==> src/rtl/twf_12_mul.sv <==
// twf_12_mul: stage-12 twiddle multiply, drives the twiddle ROM index and
// rotates each sample by the returned 2.7-format twiddle (3-cycle latency).
// Ports: clk, rstn (sync, active-low); din_valid/din_sof/din_re/din_im in;
// twf_idx out to ROM, twf_re/twf_im back same cycle; dout_valid/dout_sof/
// dout_re/dout_im out; frame_done pulses with the output of the last index.
// Build option: TWF_MUL_SAT_EN clamps the scaled result instead of wrapping.
module twf_12_mul #(
  parameter int NUM_POINT  = 512,
  parameter int IDX_WIDTH  = $clog2(NUM_POINT),
  parameter int DATA_WIDTH = 16,
  parameter int TWF_WIDTH  = 9,
  parameter int OUT_WIDTH  = DATA_WIDTH + 1
) (
  input  logic                         clk,
  input  logic                         rstn,
  input  logic                         din_valid,
  input  logic                         din_sof,
  input  logic signed [DATA_WIDTH-1:0] din_re,
  input  logic signed [DATA_WIDTH-1:0] din_im,
  output logic        [IDX_WIDTH-1:0]  twf_idx,
  input  logic signed [TWF_WIDTH-1:0]  twf_re,
  input  logic signed [TWF_WIDTH-1:0]  twf_im,
  output logic                         dout_valid,
  output logic                         dout_sof,
  output logic signed [OUT_WIDTH-1:0]  dout_re,
  output logic signed [OUT_WIDTH-1:0]  dout_im,
  output logic                         frame_done
);

  localparam int PW = DATA_WIDTH + TWF_WIDTH;
  localparam int SW = PW + 1;
  localparam logic [IDX_WIDTH-1:0] LAST_IDX =
    IDX_WIDTH'(NUM_POINT - 1);
  localparam logic signed [SW-1:0] RND = SW'(64);

  logic [IDX_WIDTH-1:0] cnt;
  logic                 idx_last;

  logic                         s1_v, s1_sof, s1_last;
  logic signed [DATA_WIDTH-1:0] s1_ar, s1_ai;
  logic signed [TWF_WIDTH-1:0]  s1_br, s1_bi;

  logic                 s2_v, s2_sof, s2_last;
  logic signed [PW-1:0] p_rr, p_ii, p_ri, p_ir;

  logic signed [SW-1:0]        sum_re, sum_im;
  logic signed [SW-1:0]        rnd_re, rnd_im;
  logic signed [OUT_WIDTH-1:0] red_re, red_im;

  // SOF forces index 0 even when cnt is about to wrap
  assign twf_idx  = (din_valid && din_sof) ? '0 : cnt;
  assign idx_last = (twf_idx == LAST_IDX);

  always_ff @(posedge clk) begin
    if (!rstn) begin
      cnt <= '0;
    end else if (din_valid) begin
      cnt <= idx_last ? '0 : twf_idx + IDX_WIDTH'(1);
    end
  end

  always_ff @(posedge clk) begin
    if (!rstn) begin
      s1_v    <= 1'b0;
      s1_sof  <= 1'b0;
      s1_last <= 1'b0;
      s2_v    <= 1'b0;
      s2_sof  <= 1'b0;
      s2_last <= 1'b0;
    end else begin
      s1_v    <= din_valid;
      s1_sof  <= din_valid & din_sof;
      s1_last <= din_valid & idx_last;
      s2_v    <= s1_v;
      s2_sof  <= s1_sof;
      s2_last <= s1_last;
    end
  end

  // data path registers carry no reset; only valid qualifies them
  always_ff @(posedge clk) begin
    s1_ar <= din_re;
    s1_ai <= din_im;
    s1_br <= twf_re;
    s1_bi <= twf_im;
    p_rr  <= PW'(s1_ar) * PW'(s1_br);
    p_ii  <= PW'(s1_ai) * PW'(s1_bi);
    p_ri  <= PW'(s1_ar) * PW'(s1_bi);
    p_ir  <= PW'(s1_ai) * PW'(s1_br);
  end

`ifdef TWF_MUL_SAT_EN
  localparam logic signed [SW-1:0] OMAX =
    SW'((longint'(1) << (OUT_WIDTH - 1)) - 1);
  localparam logic signed [SW-1:0] OMIN = ~OMAX;

  function automatic logic signed [OUT_WIDTH-1:0] sat(
    input logic signed [SW-1:0] v
  );
    logic signed [SW-1:0] r;
    unique case (1'b1)
      (v > OMAX): r = OMAX;
      (v < OMIN): r = OMIN;
      default:    r = v;
    endcase
    return r[OUT_WIDTH-1:0];
  endfunction
`endif

  always_comb begin
    sum_re = SW'(p_rr) - SW'(p_ii);
    sum_im = SW'(p_ri) + SW'(p_ir);
    // round half-up, then drop the 7 twiddle fraction bits
    rnd_re = (sum_re + RND) >>> 7;
    rnd_im = (sum_im + RND) >>> 7;
`ifdef TWF_MUL_SAT_EN
    red_re = sat(rnd_re);
    red_im = sat(rnd_im);
`else
    red_re = rnd_re[OUT_WIDTH-1:0];
    red_im = rnd_im[OUT_WIDTH-1:0];
`endif
  end

`ifndef TWF_MUL_SAT_EN
  logic unused_hi;
  assign unused_hi = ^{rnd_re[SW-1:OUT_WIDTH],
                       rnd_im[SW-1:OUT_WIDTH]};
`endif

  // data outputs only move on a valid, so a reset leaves them at 0
  always_ff @(posedge clk) begin
    if (!rstn) begin
      dout_valid <= 1'b0;
      dout_sof   <= 1'b0;
      frame_done <= 1'b0;
      dout_re    <= '0;
      dout_im    <= '0;
    end else begin
      dout_valid <= s2_v;
      dout_sof   <= s2_sof;
      frame_done <= s2_v & s2_last;
      if (s2_v) begin
        dout_re <= red_re;
        dout_im <= red_im;
      end
    end
  end

endmodule
==> config.mk <==
export PLATFORM = ihp-sg13g2
export DESIGN_NAME = twf_12_mul
export DESIGN_NICKNAME = d
export VERILOG_FILES = /design/src/rtl/twf_12_mul.sv
export SDC_FILE = /design/constraint.sdc
export NUM_CORES = 2
export LEC_CHECK = 0
export BUFFER_PORTS_ARGS = -buffer_cell sg13g2_buf_2
export CAP_MARGIN = 20
export CORE_ASPECT_RATIO = 1.5
export CORE_MARGIN = 25
export CORE_UTILIZATION = 35
export DETAILED_ROUTE_END_ITERATION = 16
export GPL_TIMING_DRIVEN = 1
export HOLD_SLACK_MARGIN = 0.05
export SYNTH_ARGS = -nofsm -noshare
export SYNTH_HDL_FRONTEND = slang
export SYNTH_SLANG_ARGS = --single-unit
==> constraint.sdc <==
create_clock -name clk -period 9.5 [get_ports clk]
set_input_delay 0.475 -clock clk [delete_from_list [all_inputs] [get_ports clk]]
set_output_delay 0.475 -clock clk [all_outputs]
set_load 0.02 [all_outputs]
==> metrics.cfg <==
[clock_network]
clk_path_buf_depth = 3
cts_tree = done
numClockSinks = 198
cts_made_buffers = 49
holdBufCountCts = 0
clk_latency_ns = 0.34
ctsRootBufferMaster = buf_16
htree_levels = 5
clkTransAtPathRegs_ns = 0.03
cts_resized = 0
cts_setup_buffers = 0

[pwr]
ir_worst_vdd_mv = 9.73
pwr_density_cell_nw_per_um2 = 114
power_leakage_uw = 6.83

[run_status]
outcome = finished with violations
violations = fanout limit

[logic_synthesis]
synth_cells = 5098
ys_top_cells_by_area = xnor2_1 21%, dfrbpq_1 16%, nand2_1 11%
synth_seq_cells = 198
ys.flop_type = dfrbpq_1
yosysTopAreaCell = xnor2_1
syn_area_um2 = 59000
yosysSeqAreaShare_pct = 16.4
yosysUniqueCellTypes = 39
yosysTopAreaCellShare_pct = 20.6
synth.avg_cell_area_um2 = 11.6
ys_warn_count = 1

[grt]
antenna_found_initial = 6
grt_pass1_wl_mm = 194
grt_pass1_vias = 29063
track_usage_pct = 7.63
grt_overflow = 0
grt_start_max_net_pins = 17

[finish]
drive_gt1_share_pct = 3.26
fin_nets = 5353
area_growth_pct = 4.08
utilization_pct = 36.8
fin_area_um2 = 61400
stdcell_count = 5306

[timing]
setup_violations = 0
rsz0062_at_grt = false
skew_ns = 0.0411
drv_fanout = 1
drv_slew = 0
hold_viol = 0
min_period_ns = 5.04
tightest_slew_ns = 0.444
fmax_mhz = 198
setup-tns-final_ns = 0
slew_headroom_pct = 82.3
hold_ws_ns = 0.250
finalCritPeriodShare_pct = 53.1

[hold_path]
hold_start = twf_im[4]
worstHoldPathType = input pin to flip-flop
hold_path_depth = 1
holdPathEnd = s1_bi[4]$_DFF_P_

[route]
wl_mm = 127
first_pass_iters = 5
routedWlPerCell_um = 23.9
drtIter0Drc = 2047
viasPerCell = 6.01
vias = 31868
ant_nets = 0
drc_errors = 0

[critical_path]
cp-end-kind = flip-flop
crit_required_ns = 9.67
r2r_start = s1_br[5]$_DFF_P_
slowest_delay_ns = 0.29
crit_path_start_kind = flip-flop
crit_path_top_delay_cell = a221oi_1
crit_type = flip-flop to flip-flop
reg2reg_slack_ns = 4.46
cp_max_fo = 8
crit_arrival_ns = 5.21
reg2reg_to = p_ir[23]$_DFF_P_
r2r_cells = 28

[place]
dp_cells = 5219
gp_congestion = 0.491
dpl.hpwl_mm = 107
io_buffer_count = 99
dpl_cell_area_um2 = 58600

[floorplanning]
core_area_um2 = 167000
die_y_um = 553
row_count = 132
taps = 0
dieArea_um2 = 213000
die_w_um = 385
boundaryPins = 100
start_util_pct = 35.3

[run]
maxCapViolations = 0

[layout make-up]
class / instances / area [um2]
clock buffers: 49 / 2220
inverters: 154 / 842
tie cells: 198 / 1440
repair buffers: 377 / 3180
clock inverters: 6 / 32.7
fillers: 11135 / 106000
flip-flops and latches: 198 / 9700
diodes: 3 / 16.3
multi-input cells: 4321 / 44000
[synth_stat cells (4+ instances only)]
| library cell | number |
|---|---|
| a21o_1 | 67 |
| a21oi_1 | 300 |
| a21oi_2 | 4 |
| a221oi_1 | 45 |
| a22oi_1 | 102 |
| and2_1 | 221 |
| and3_1 | 16 |
| buf_1 | 283 |
| buf_16 | 7 |
| buf_2 | 49 |
| buf_4 | 38 |
| buf_8 | 47 |
| dfrbpq_1 | 198 |
| inv_1 | 152 |
| mux2_1 | 27 |
| nand2_1 | 884 |
| nand2_2 | 11 |
| nand2b_1 | 163 |
| nand3_1 | 54 |
| nand3b_1 | 6 |
| nand4_1 | 44 |
| nor2_1 | 424 |
| nor2b_1 | 115 |
| nor3_1 | 58 |
| nor4_1 | 13 |
| o21ai_1 | 500 |
| or2_1 | 163 |
| or3_1 | 10 |
| xnor2_1 | 837 |
| xor2_1 | 243 |
[layout by cell type, fill, tap and decap left out, drive strengths merged, types with 54 or more instances in the layout]
cell / instances
nand2: 895
xnor2: 837
o21ai: 500
nor2: 426
buf: 397
a21oi: 304
xor2: 243
and2: 221
dfrbpq: 198
tiehi: 198
nand2b: 163
or2: 163
inv: 160
nor2b: 116
a22oi: 102
a21o: 70
nor3: 59
nand3: 54
[flip-flops by register name, indices dropped and copies added, names as in the netlist, 9 cells and up]
signal,count
p_rr,24
s1_ai,16
cnt,9
s1_bi,9
s1_br,9
p_ii,24
dout_im,17
p_ri,24
s1_ar,16
p_ir,24
dout_re,17
[layer usage]
layer	routed length [um]	track usage, %	up-vias
Metal2	68400	20.1	14118
Metal1	-	-	16714
Metal3	49500	10.8	1022
Metal4	9000	0.533	14
Metal5	87	0	-
[worst max-delay path by stage]
stage                           startpoint          endpoint  slack [ns]  cells after the start
after CTS                 s1_br[5]$_DFF_P_  p_ir[23]$_DFF_P_        4.50                     28
after floorplan           s1_ai[2]$_DFF_P_  p_ir[23]$_DFF_P_        5.61                     32
after detailed placement  s1_br[5]$_DFF_P_  p_ir[23]$_DFF_P_        4.54                     28
after global placement    s1_br[5]$_DFF_P_  p_ir[23]$_DFF_P_        4.67                     28
final                     s1_br[5]$_DFF_P_  p_ir[23]$_DFF_P_        4.46                     28
after global routing      s1_ai[2]$_DFF_P_  p_ir[23]$_DFF_P_        3.95                     27
[worst max-delay path: cells and delay by family (launching register included)]
kind / cells / cell delay, ns
DFF: 1 / 0.21
and+or+nand+nor: 9 / 1.36
buffers and inverters: 3 / 0.62
AOI/OAI and AO/OA: 11 / 1.78
xor gates and xnor gates: 5 / 0.94
[stage by stage]
step | setup WS [ns] | power (uW)
floorplan | 5.61 | 5000
global placement | 4.67 | 5900
detailed placement | 4.54 | 5970
CTS | 4.50 | 7070
global route | 3.95 | 7590
finish | 4.46 | 6970
[report_power, final]
group,internal [uW],switching [uW]
clock network,750,325
logic,1710,2510
registers,1540,130
total,4000,2970
[kinds of logic after synthesis]
kind of cell	after synthesis	share of synthesized area, %
AOI/OAI and AO/OA	1021	16.9
xor gates and xnor gates	1080	26.6
buffers and inverters	578	9.02
DFF	198	16.4
muxes	27	0.831
other	1	0.0123
and+or+nand+nor	2193	30.2
(Power assumes the default switching activity.)
